[config.mk]
export PLATFORM = ihp-sg13g2
export DESIGN_NAME = pe_dbuf_sat
export DESIGN_NICKNAME = d
export VERILOG_FILES = /design/src/rtl/pe_dbuf_sat.sv
export SDC_FILE = /design/constraint.sdc
export NUM_CORES = 1
export LEC_CHECK = 0
export BUFFER_PORTS_ARGS = -buffer_cell sg13g2_buf_2
export CELL_PAD_IN_SITES_DETAIL_PLACEMENT = 0
export CELL_PAD_IN_SITES_GLOBAL_PLACEMENT = 1
export CORE_MARGIN = 25
export CORE_UTILIZATION = 35
export CTS_BUF_LIST = sg13g2_buf_8 sg13g2_buf_16
export CTS_CLUSTER_SIZE = 7
export DETAILED_ROUTE_END_ITERATION = 16
export PLACE_DENSITY = 0.7
export SKIP_CTS_REPAIR_TIMING = 1
export SLEW_MARGIN = 20
export SYNTH_ARGS = -nofsm -noshare
export SYNTH_HDL_FRONTEND = slang
export SYNTH_SLANG_ARGS = --single-unit
export TNS_END_PERCENT = 50
[constraint.sdc]
create_clock -name clk -period 8 [get_ports clk]
set_input_delay 0.8 -clock clk [delete_from_list [all_inputs] [get_ports clk]]
set_output_delay 0.8 -clock clk [all_outputs]
set_load 0.03 [all_outputs]
[src/rtl/pe_dbuf_sat.sv]
// Weight-stationary systolic PE with a double-buffered weight, rounded fixed-point MAC,
// saturating (or wrapping) partial sum and a sticky overflow flag.
module pe_dbuf_sat #(
  parameter int DW   = 16,
  parameter int FRAC = 8,
  parameter int AW   = 24,
  parameter int SAT  = 1
) (
  input  logic          clk,
  input  logic          rst_n,
  input  logic [DW-1:0] hrzt_in,
  input  logic          hrzt_vld_in,
  input  logic [AW-1:0] vrtc_in,
  input  logic          vrtc_vld_in,
  input  logic          wload_in,
  input  logic          wswap_in,
  input  logic          clr_ovf,
  output logic [DW-1:0] hrzt_out,
  output logic          hrzt_vld_out,
  output logic [AW-1:0] vrtc_out,
  output logic          vrtc_vld_out,
  output logic          wload_out,
  output logic          wswap_out,
  output logic          ovf
);

  // One guard bit above the product so adding the rounding constant can never overflow.
  localparam int PW = 2 * DW + 1;
  localparam int SW = ((PW > AW) ? PW : AW) + 1;
  localparam logic signed [PW-1:0] RND =
    (FRAC > 0) ? (PW'(1'b1) << ((FRAC > 0) ? (FRAC - 1) : 0)) : '0;
  localparam logic signed [SW-1:0] MAX_S = (SW'(1'b1) << (AW - 1)) - SW'(1'b1);
  localparam logic signed [SW-1:0] MIN_S = -(SW'(1'b1) << (AW - 1));

  typedef enum logic [1:0] {
    MODE_IDLE = 2'd0,
    MODE_LOAD = 2'd1,
    MODE_MAC  = 2'd2
  } mode_e;

  // Returns {out_of_range, result}; result is clamped or wrapped depending on SAT.
  function automatic logic [AW:0] clamp_fn(input logic signed [SW-1:0] sum);
    logic [AW:0] res;
    if (sum > MAX_S) begin
      res = {1'b1, (SAT != 0) ? MAX_S[AW-1:0] : sum[AW-1:0]};
    end else if (sum < MIN_S) begin
      res = {1'b1, (SAT != 0) ? MIN_S[AW-1:0] : sum[AW-1:0]};
    end else begin
      res = {1'b0, sum[AW-1:0]};
    end
    return res;
  endfunction

  logic [DW-1:0]        hrzt_r;
  logic                 hrzt_vld_r;
  logic [AW-1:0]        vrtc_r;
  logic                 vrtc_vld_r;
  logic                 wload_r;
  logic                 wswap_r;
  logic                 ovf_r;
  logic signed [DW-1:0] shadow_r;
  logic signed [DW-1:0] active_r;

  mode_e                  mode_s;
  logic signed [2*DW-1:0] prod_s;
  logic signed [PW-1:0]   prod_rnd_s;
  logic signed [SW-1:0]   sum_s;
  logic [AW-1:0]          mac_val_s;
  logic                   mac_ovf_s;
  logic [AW-1:0]          vrtc_nxt_s;
  logic                   vrtc_vld_nxt_s;
  logic [DW-1:0]          shadow_nxt_s;
  logic [DW-1:0]          active_nxt_s;
  logic                   ovf_hit_s;
  logic                   ovf_nxt_s;

  // Mode decode: a weight load owns the vertical path over any MAC.
  always_comb begin
    mode_s = MODE_IDLE;
    if (wload_in) begin
      mode_s = MODE_LOAD;
    end else if (hrzt_vld_in && vrtc_vld_in) begin
      mode_s = MODE_MAC;
    end else begin
      mode_s = MODE_IDLE;
    end
  end

  // Full-precision product, round half up, then accumulate without intermediate loss.
  always_comb begin
    prod_s                 = active_r * $signed(hrzt_in);
    prod_rnd_s             = (PW'(prod_s) + RND) >>> FRAC;
    sum_s                  = SW'(prod_rnd_s) + SW'($signed(vrtc_in));
    {mac_ovf_s, mac_val_s} = clamp_fn(sum_s);
  end

  // Next-state for the vertical path, weight buffers and sticky flag.
  always_comb begin
    vrtc_nxt_s     = vrtc_r;
    vrtc_vld_nxt_s = 1'b0;
    shadow_nxt_s   = shadow_r;
    ovf_hit_s      = 1'b0;
    case (mode_s)
      MODE_LOAD: begin
        if (vrtc_vld_in) begin
          shadow_nxt_s   = vrtc_in[DW-1:0];
          vrtc_nxt_s     = AW'(shadow_r);
          vrtc_vld_nxt_s = 1'b1;
        end else begin
          vrtc_nxt_s     = vrtc_r;
          vrtc_vld_nxt_s = 1'b0;
        end
      end
      MODE_MAC: begin
        vrtc_nxt_s     = mac_val_s;
        vrtc_vld_nxt_s = 1'b1;
        ovf_hit_s      = mac_ovf_s;
      end
      MODE_IDLE: begin
        vrtc_nxt_s     = vrtc_r;
        vrtc_vld_nxt_s = 1'b0;
      end
      default: begin
        vrtc_nxt_s     = vrtc_r;
        vrtc_vld_nxt_s = 1'b0;
      end
    endcase

    // Swap reads the shadow as it was before this edge, so a same-cycle load is not promoted.
    if (wswap_in) begin
      active_nxt_s = shadow_r;
    end else begin
      active_nxt_s = active_r;
    end

    if (ovf_hit_s) begin
      ovf_nxt_s = 1'b1;
    end else if (clr_ovf) begin
      ovf_nxt_s = 1'b0;
    end else begin
      ovf_nxt_s = ovf_r;
    end
  end

  // State and output registers; reset discards all in-flight data and both weights.
  always_ff @(posedge clk or negedge rst_n) begin
    if (!rst_n) begin
      hrzt_r     <= '0;
      hrzt_vld_r <= 1'b0;
      vrtc_r     <= '0;
      vrtc_vld_r <= 1'b0;
      wload_r    <= 1'b0;
      wswap_r    <= 1'b0;
      ovf_r      <= 1'b0;
      shadow_r   <= '0;
      active_r   <= '0;
    end else begin
      hrzt_r     <= hrzt_in;
      hrzt_vld_r <= hrzt_vld_in;
      vrtc_r     <= vrtc_nxt_s;
      vrtc_vld_r <= vrtc_vld_nxt_s;
      wload_r    <= wload_in;
      wswap_r    <= wswap_in;
      ovf_r      <= ovf_nxt_s;
      shadow_r   <= shadow_nxt_s;
      active_r   <= active_nxt_s;
    end
  end

  assign hrzt_out     = hrzt_r;
  assign hrzt_vld_out = hrzt_vld_r;
  assign vrtc_out     = vrtc_r;
  assign vrtc_vld_out = vrtc_vld_r;
  assign wload_out    = wload_r;
  assign wswap_out    = wswap_r;
  assign ovf          = ovf_r;

endmodule

==> results of run 1 <==
layout make-up:
type,count,area share (%)
repair buffers,260,6.23
inverters,95,1.57
flip-flops and latches,77,11.4
multi-input cells,2469,78.4
clock buffers,17,2.34
clock inverters,3,0.0495
metal layers:
layer	wire length (um)	track usage, %	up-vias
Metal1	-	-	9728
Metal2	36800	17.0	8577
Metal3	36700	13.2	418
Metal4	2280	0.0687	8
Metal5	28	0	-
worst paths after layout:
path                                   from     endpoint  slack [ns]  cells after the start
worst max register to register  active_r[5]  vrtc_out[2]        1.11                     34
min in group asynchronous             rst_n  active_r[2]        0.82                      1
max in group asynchronous             rst_n  active_r[9]        6.16                      5
worst min-delay path                    ovf          ovf        0.29                      2
worst max-delay path             hrzt_in[1]  vrtc_out[2]        0.90                     35
worst min register to register          ovf          ovf        0.29                      2
cell families (layout without fill, tap and decap cells):
group,after synthesis,after routing,share of synthesized area [%]
multiplexers,41,41,2.21
AND/OR/NAND/NOR,1172,1172,29.6
XOR/XNOR,570,570,24.6
flip-flops,77,77,11.2
AO/OA/AOI/OAI,686,686,20.5
buffers and inverters,379,375,11.8
state kept, by name (all words and copies together), names as in the netlist:
| signal | cells |
|---|---|
| vrtc_out | 24 |
| active_r | 16 |
| hrzt_out | 16 |
| shadow_r | 16 |
| hrzt_vld_out | 1 |
| ovf | 1 |
| vrtc_vld_out | 1 |
| wload_out | 1 |
| wswap_out | 1 |
cell usage after synthesis (77+ instances only):
| library cell | number |
|---|---|
| inv_1 | 95 |
| and2_1 | 85 |
| nand2b_1 | 81 |
| nand2_1 | 438 |
| o21ai_1 | 311 |
| a21oi_1 | 170 |
| buf_1 | 158 |
| xnor2_1 | 417 |
| nor2_1 | 194 |
| xor2_1 | 153 |
| a22oi_1 | 85 |
| dfrbpq_1 | 77 |
stage by stage:
stage / std cells / util (%) / area (um^2)
final: 2921 / 34.8 / 33000
after global routing: 2921 / 34.8 / 33000
after CTS: 2921 / 34.8 / 33000
after detailed placement: 2901 / 34.0 / 32200
after global placement: 2901 / 34.0 / 32200
after floorplan: 2925 / - / 33600
worst register-to-register path, delay by kind of cell, from the launching register on:
kind / cells / stage delay, ns
buf+inv: 5 / 1.01
xor+xnor: 10 / 2.13
flops: 1 / 0.27
simple gates: 5 / 0.72
compound gates: 14 / 2.66
cells in the final DEF, fill, tap and decap left out, types with 81 or more instances in the layout:
cell type  Yosys  routed
nor2_1       194     194
o21ai_1      311     311
nand2_1      438     438
buf_1        158     168
xor2_1       153     153
and2_1        85      85
buf_2         51      92
nand2b_1      81      81
a21oi_1      170     170
a22oi_1       85      85
inv_1         95      98
xnor2_1      417     417
==> metrics.md, run 1 <==
| Metric | Value |
|---|---|
| Via count | around 19000 |
| Yosys top cell by area | xnor2_1 |
| DP HPWL | around 65000 um |
| Actual slew at the worst max-slew pin | 0.673 ns |
| Site Rows | between 80 and 90 |
| Final ANT Viol Nets | 0 |
| N_diodes | 0 |
| Starting density of the core | a little over a third |
| Final hold slack | about 0.29 ns |
| Buf/Inv on CP | 5 |
| # fillers | 6474 |
| CTS tree | done |
| Pins over their fanout limit | 1 |
| Seq cells post-synth | 77 |
| Synth-to-layout area growth | -1.85% |
| Layout Skew | 0.0167 ns |
| Die area | around 130000 um^2 |
| Final setup viols | 0 |
| Slowest library cell on the worst path | a221oi_1 |
| Largest net degree at the start of global routing | 17 |
| Final Net Count | roughly 3000 |
| Crit path max-delay family | compound AO/OA/AOI/OAI gates |
| Relative slew margins | between 70% and 80% |
| CTS Buf Count | 17 |
| Violated checks | fanout limit |
| Syn Area/Cell | approximately 11 um^2 |
| Share of cells above drive strength 1 | under 10% |
| Post-Syn Instances | 2925 |
| Die Height | 360 um |
| CTS Sinks | 77 |
| Pre-CTS setup slack | 0.773 ns |
| Via density | between 6 and 7 |
| CTS Root Cell | buf_16 |
| CP Data Required Time | 8.11 ns |
| Footprint of the multi-input gates | around 26000 um^2 |
| Worst-Skew Late Latency | 0.23 ns |
| Number of DRC markers in iteration 0 | 1058 |
| Crit path DAT | between 7 and 8 ns |
| CTS clock-pin slew for the worst setup and hold paths | 0.02 ns |
| Crit path kind | input pin to register |
| Post-synth cell types | 38 |
| F_max | ~140 MHz |
| Crit share post-route | roughly nine tenths |
| Die Wd | 360 um |
| Port Buf Inserts | a little over 90 |
| Setup TNS | 0 ns |
| # DRC | 0 |
| Grt ovf | 0 |
| Max_cap viols | 0 |
| Worst path most repeated cell | xnor2_1 |
| Core area | approximately 95000 um^2 |
| Count of final max-slew check failures | 0 |
| Hold crit path type | register to register |
| First-pass GRT wire length | ~120000 um |
| Post-Syn Area | around 34000 um^2 |
| RSZ-0062 raised after global routing | no |
| Net Count, Synth | between 2000 and 3000 |
| Routability Congestion | between 0.4 and 0.5 |
| Synth top area cells | xnor2_1 (18%), dfrbpq_1 (11%), nand2_1 (9.5%) |
| Number of global-route vias before repair | between 15000 and 20000 |
| Synth warnings | 1 |
| Crit path launch type | input pin |
| Top-area cell type share of the netlist area | about 18% |
| Routed WL | between 70000 and 80000 um |
| N_taps | 0 |
| Worst Slack Setup Final | 0.899 ns |
| Critical path peak fanout | 8 |
| CP max stage delay | between 0.3 and 0.4 ns |
| CTS max path bufs | 2 |
| Sequential-to-total area share from yosys stat | between 10 and 15% |
| Primary FF master, synth | dfrbpq_1 |
| Initial antenna violation count | 0 |
| Period minus WS final | approximately 7.1 ns |
| Final Hold Vio Count | 0 |
| Status | finished with violations |
| Critical Path Sink Type | register |
| I/O pin count | 92 |
| Area occupied by registers | around 3800 um^2 |
| H-tree depth | 4 |
| GRT Overall Usage | roughly 7.5% |
| Wire per inst | 25.9 um |
| DR pass1 iterations | 5 |
Power of run 1 is left out: the tool's default activity adds up to more than one toggle a clock period on the data nets, which glitch-free logic cannot reach.
==> run 2, diff against run 1 <==
--- a/config.mk
+++ b/config.mk
@@ -10,7 +10,7 @@
 export CELL_PAD_IN_SITES_GLOBAL_PLACEMENT = 1
 export CORE_MARGIN = 25
 export CORE_UTILIZATION = 35
-export CTS_BUF_LIST = sg13g2_buf_8 sg13g2_buf_16
+export CTS_BUF_LIST = sg13g2_buf_2
 export CTS_CLUSTER_SIZE = 7
 export DETAILED_ROUTE_END_ITERATION = 16
 export PLACE_DENSITY = 0.7
==> run 2 against run 1 <==
  * The run still ends with fanout limit unresolved
  * Die area unchanged
  * Critical path depth is the same
  * Wire length about the same
  * Via count increased by 0.15%
  * First-iteration DRC count is 12% higher
  * Sequential cell count unchanged
==> metrics.md, run 2 (synthesis results as in run 1) <==
| Metric | Value |
|---|---|
| Worst-Skew Late Latency | 0.42 ns |
| Most frequent cells in the layout | nand2_1 (438), xnor2_1 (417), o21ai_1 (311) |
| Critical Path Sink Type | register |
| Site Rows | 81 |
| DP HPWL | 64600 um |
| CTS Buf Count | 17 |
| N_diodes | 0 |
| Final ANT Viol Nets | 0 |
| Layout Skew | around 0.062 ns |
| Largest net degree at the start of global routing | 17 |
| CP max stage delay | about 0.34 ns |
| Pins over their fanout limit | 1 |
| # fillers | ~6500 |
| Status | finished with violations |
| Die area | around 130000 um^2 |
| Max_cap viols | 0 |
| Port Buf Inserts | 91 |
| Starting density of the core | between 30% and 40% |
| Die Height | ~360 um |
| Period minus WS final | about 7.0 ns |
| CTS tree | done |
| CTS Root Cell | buf_2 |
| Routed WL | between 70000 and 80000 um |
| Synth-to-layout area growth | -3.68% |
| # DRC | 0 |
| Final Net Count | 2967 |
| Number of global-route vias before repair | roughly 18000 |
| Final setup viols | 0 |
| Actual slew at the worst max-slew pin | between 0.6 and 0.7 ns |
| Share of cells above drive strength 1 | ~4.8% |
| Final core occ | about a third |
| Footprint of the multi-input gates | 25900 um^2 |
| DR pass1 iterations | 5 |
| Crit path DAT | a little over 7 ns |
| Worst path most repeated cell | xnor2_1 |
| Hold crit path type | register to register |
| Max reg flops | 24 |
| N_taps | 0 |
| H-tree depth | 4 |
| Initial antenna violation count | 1 |
| Count of final max-slew check failures | 0 |
| CTS clock-pin slew for the worst setup and hold paths | between 0.1 and 0.15 ns |
| CP Data Required Time | just over 8 ns |
| Crit share post-route | 87.0% |
| CTS max path bufs | 2 |
| Slowest library cell on the worst path | a221oi_1 |
| Grt ovf | 0 |
| Final Hold Vio Count | 0 |
| Wire per inst | roughly 26 um |
| Critical path peak fanout | 8 |
| RSZ-0062 raised after global routing | no |
| Relative slew margins | around three quarters |
| I/O pin count | 92 |
| Die Wd | 360 um |
| Via density | 6.42 |
| Area occupied by registers | around 3800 um^2 |
| Core area | roughly 95000 um^2 |
| Violated checks | fanout limit |
| Crit path kind | input pin to register |
| Commonest non-fill, non-tap cell in the layout | nand2_1 |
| F_max | between 100 and 150 MHz |
| Crit path launch type | input pin |
| GRT Overall Usage | 7.49% |
| Setup TNS | 0 ns |
| Routability Congestion | between 0.4 and 0.5 |
| Via count | 18759 |
| First-pass GRT wire length | around 120000 um |
| Number of DRC markers in iteration 0 | between 1000 and 1500 |
| CTS Sinks | 77 |
run 2: routing by layer:
layer	GRT usage, %	share of wire [%]	routed length (um)	vias to the layer above
Metal5	0	0.091	69	-
Metal4	0.121	3.4	2590	10
Metal3	13.3	48	36700	441
Metal2	16.9	48	36300	8586
Metal1	-	-	-	9722
run 2: worst max-delay path: cells and delay by family:
kind                   cells  cell delay, ns
AO/OA/AOI/OAI             15            2.97
XOR/XNOR                   8            1.49
AND/OR/NAND/NOR            7            1.05
buffers and inverters      5            0.90
run 2: final cells by class:
class / count / area share, %
multi-input cells: 2469 / 79.9
flip-flops and latches: 77 / 11.7
repair buffers: 260 / 6.35
inverters: 95 / 1.60
clock buffers: 17 / 0.477
clock inverters: 3 / 0.0505
run 2: through the flow:
step / instances / cell area (um^2) / worst slack [ns] / hold WS, ns
3_5_place_dp: 2901 / 32200 / 0.773 / 0.282
5_1_grt: 2921 / 32400 / 0.457 / 0.303
6_report: 2921 / 32400 / 1.04 / 0.285
3_3_place_gp: 2901 / 32200 / 0.950 / 0.280
2_1_floorplan: 2925 / 33600 / 2.50 / 0.270
4_1_cts: 2921 / 32400 / 1.08 / 0.295
run 2: worst paths after layout:
check	to	from	cells after the start	slack [ns]
hold / removal	active_r[1]	shadow_r[1]	1	0.29
hold reg to reg	active_r[1]	shadow_r[1]	1	0.29
max in group asynchronous	shadow_r[14]	rst_n	5	6.32
min in group asynchronous	active_r[1]	rst_n	1	0.62
setup / recovery	vrtc_out[1]	hrzt_in[1]	35	1.04
setup reg to reg	vrtc_out[1]	active_r[5]	34	1.08
Power of run 2 is left out for the same reason.
==> run 3, diff against run 2 <==
--- a/config.mk
+++ b/config.mk
@@ -14,6 +14,7 @@
 export CTS_CLUSTER_SIZE = 7
 export DETAILED_ROUTE_END_ITERATION = 16
 export PLACE_DENSITY = 0.7
+export REMOVE_ABC_BUFFERS = 1
 export SKIP_CTS_REPAIR_TIMING = 1
 export SLEW_MARGIN = 20
 export SYNTH_ARGS = -nofsm -noshare
==> run 3 against run 2 <==
  * The run still ends with fanout limit unresolved
  * Fmax is 2.3% higher
  * Highest routed layer unchanged
  * Die area is the same
  * First-iteration DRC count fell by 14%
  * Final cell count increased by 0.21%
  * Worst hold slack better by 0.014 ns
  * Wire length rose by 5.2%
  * Via count increased by 0.82%
  * Register-to-register slack improved by 0.21 ns
==> metrics.md, run 3 (synthesis results as in run 1) <==
| Metric | Value |
|---|---|
| Status | finished with violations |
| Violated checks | fanout limit |
| Final Net Count | about 3000 |
| Commonest non-fill, non-tap cell in the layout | nand2_1 |
| Port Buf Inserts | ~90 |
| Layout Skew | about 0.031 ns |
| Starting density of the core | a little over a third |
| Worst-Skew Late Latency | 0.36 ns |
| Via count | 18913 |
| Period minus WS final | about 6.8 ns |
| Actual slew at the worst max-slew pin | ~0.5 ns |
| N_taps | 0 |
| Via density | 6.46 |
| Synth-to-layout area growth | -3.56% |
| Share of cells above drive strength 1 | about 4.7% |
| Wire per inst | about 27 um |
| Routed WL | ~80000 um |
| I/O pin count | 92 |
| CTS max path bufs | 2 |
| GRT Overall Usage | approximately 8% |
| F_max | between 100 and 150 MHz |
| Max reg flops | 24 |
| # DRC | 0 |
| Hold crit path type | register to register |
| H-tree depth | 4 |
| Hold path endpoint | active_r[11] |
| Initial antenna violation count | 4 |
| CTS Sinks | 77 |
| Count of final max-slew check failures | 0 |
| Crit share post-route | a little under nine tenths |
| Number of DRC markers in iteration 0 | roughly 1000 |
| Critical Path Sink Type | register |
| DR pass1 iterations | 5 |
| CP Data Required Time | slightly above 8 ns |
| Relative slew margins | between 70% and 80% |
| HP Start | shadow_r[11] |
| Grt ovf | 0 |
| Area occupied by registers | ~3800 um^2 |
| Number of global-route vias before repair | between 15000 and 20000 |
| CTS clock-pin slew for the worst setup and hold paths | 0.10 ns |
| Pins over their fanout limit | 1 |
| Reg2Reg Launch Point | active_r[0] |
| Largest net degree at the start of global routing | 17 |
| CTS Root Cell | buf_2 |
| Core area | around 95000 um^2 |
| Worst Hold Depth | 2 |
| N_diodes | 0 |
| Final ANT Viol Nets | 0 |
| Setup TNS | 0 ns |
| Fin area | around 32000 um^2 |
| DP HPWL | a little under 70000 um |
| Critical path peak fanout | 8 |
| Worst path most repeated cell | o21ai_1 |
| Final Hold Vio Count | 0 |
| Placed Area | approximately 32000 um^2 |
| Worst r2r dst | vrtc_out[1] |
| CTS Buf Count | 17 |
| Site Rows | 81 |
| Most frequent cells in the layout | nand2_1 (438), xnor2_1 (417), o21ai_1 (311) |
| CP max stage delay | approximately 0.32 ns |
| Reg-to-reg slack, setup | about 1.3 ns |
| Crit path DAT | between 7 and 8 ns |
| CTS tree | done |
| Max_cap viols | 0 |
| First-pass GRT wire length | between 100000 and 150000 um |
| # fillers | roughly 6500 |
| Crit path kind | input pin to register |
| Slowest library cell on the worst path | a221oi_1 |
| Routability Congestion | ~0.52 |
| Footprint of the multi-input gates | ~26000 um^2 |
| Die area | ~130000 um^2 |
| Die Height | around 360 um |
| Worst r2r path cells | 33 |
| Die Wd | roughly 360 um |
| RSZ-0062 raised after global routing | no |
| Final setup viols | 0 |
| Crit path launch type | input pin |
[run 3: changes by cell type in the layout (fill, tap and decap cells not counted)]
| cell | before | now |
|---|---|---|
| buf_1 | 168 | 175 |
| buf_2 | 109 | 108 |
[run 3: layout make-up]
class                      count  area share [%]
clock buffer                  17           0.476
clock inverter                 3          0.0504
inverter                      95            1.60
multi-input combinational   2469            79.8
sequential                    77            11.6
timing repair buffer         266            6.47
[run 3: how the worst max path moves through the flow]
| stage | startpoint | endpoint | slack [ns] | cells past startpoint |
|---|---|---|---|---|
| after floorplan | hrzt_in[1] | vrtc_out[16] | 2.31 | 30 |
| after global placement | hrzt_in[3] | vrtc_out[6] | 1.07 | 36 |
| after detailed placement | hrzt_in[3] | vrtc_out[1] | 0.88 | 36 |
| after CTS | hrzt_in[3] | vrtc_out[1] | 1.26 | 36 |
| after global routing | active_r[0] | vrtc_out[1] | 0.61 | 33 |
| final | hrzt_in[3] | vrtc_out[1] | 1.19 | 36 |
[run 3: layer usage]
metal   global-route usage [%]  routed length, um
Metal3                    13.9              39200
Metal5                       0                 15
Metal2                    17.3              37200
Metal4                   0.272               3220
[run 3: critical path: cells and delay by family]
family                    cells  cell delay [ns]
muxes                         1             0.22
xor gates and xnor gates      2             0.41
AOI/OAI and AO/OA            20             3.58
buffers and inverters         7             1.10
and+or+nand+nor               6             0.94
[run 3: metrics by stage]
| step | util (%) | hold WS [ns] | cells | setup WS, ns |
|---|---|---|---|---|
| final | 34.2 | 0.299 | 2927 | 1.19 |
| after global routing | 34.2 | 0.325 | 2927 | 0.612 |
| after CTS | 34.2 | 0.307 | 2927 | 1.26 |
| after detailed placement | 34.1 | 0.299 | 2907 | 0.878 |
| after global placement | 34.1 | 0.279 | 2907 | 1.07 |
| after floorplan | - | 0.268 | 2641 | 2.31 |
Power of run 3 is left out for the same reason.
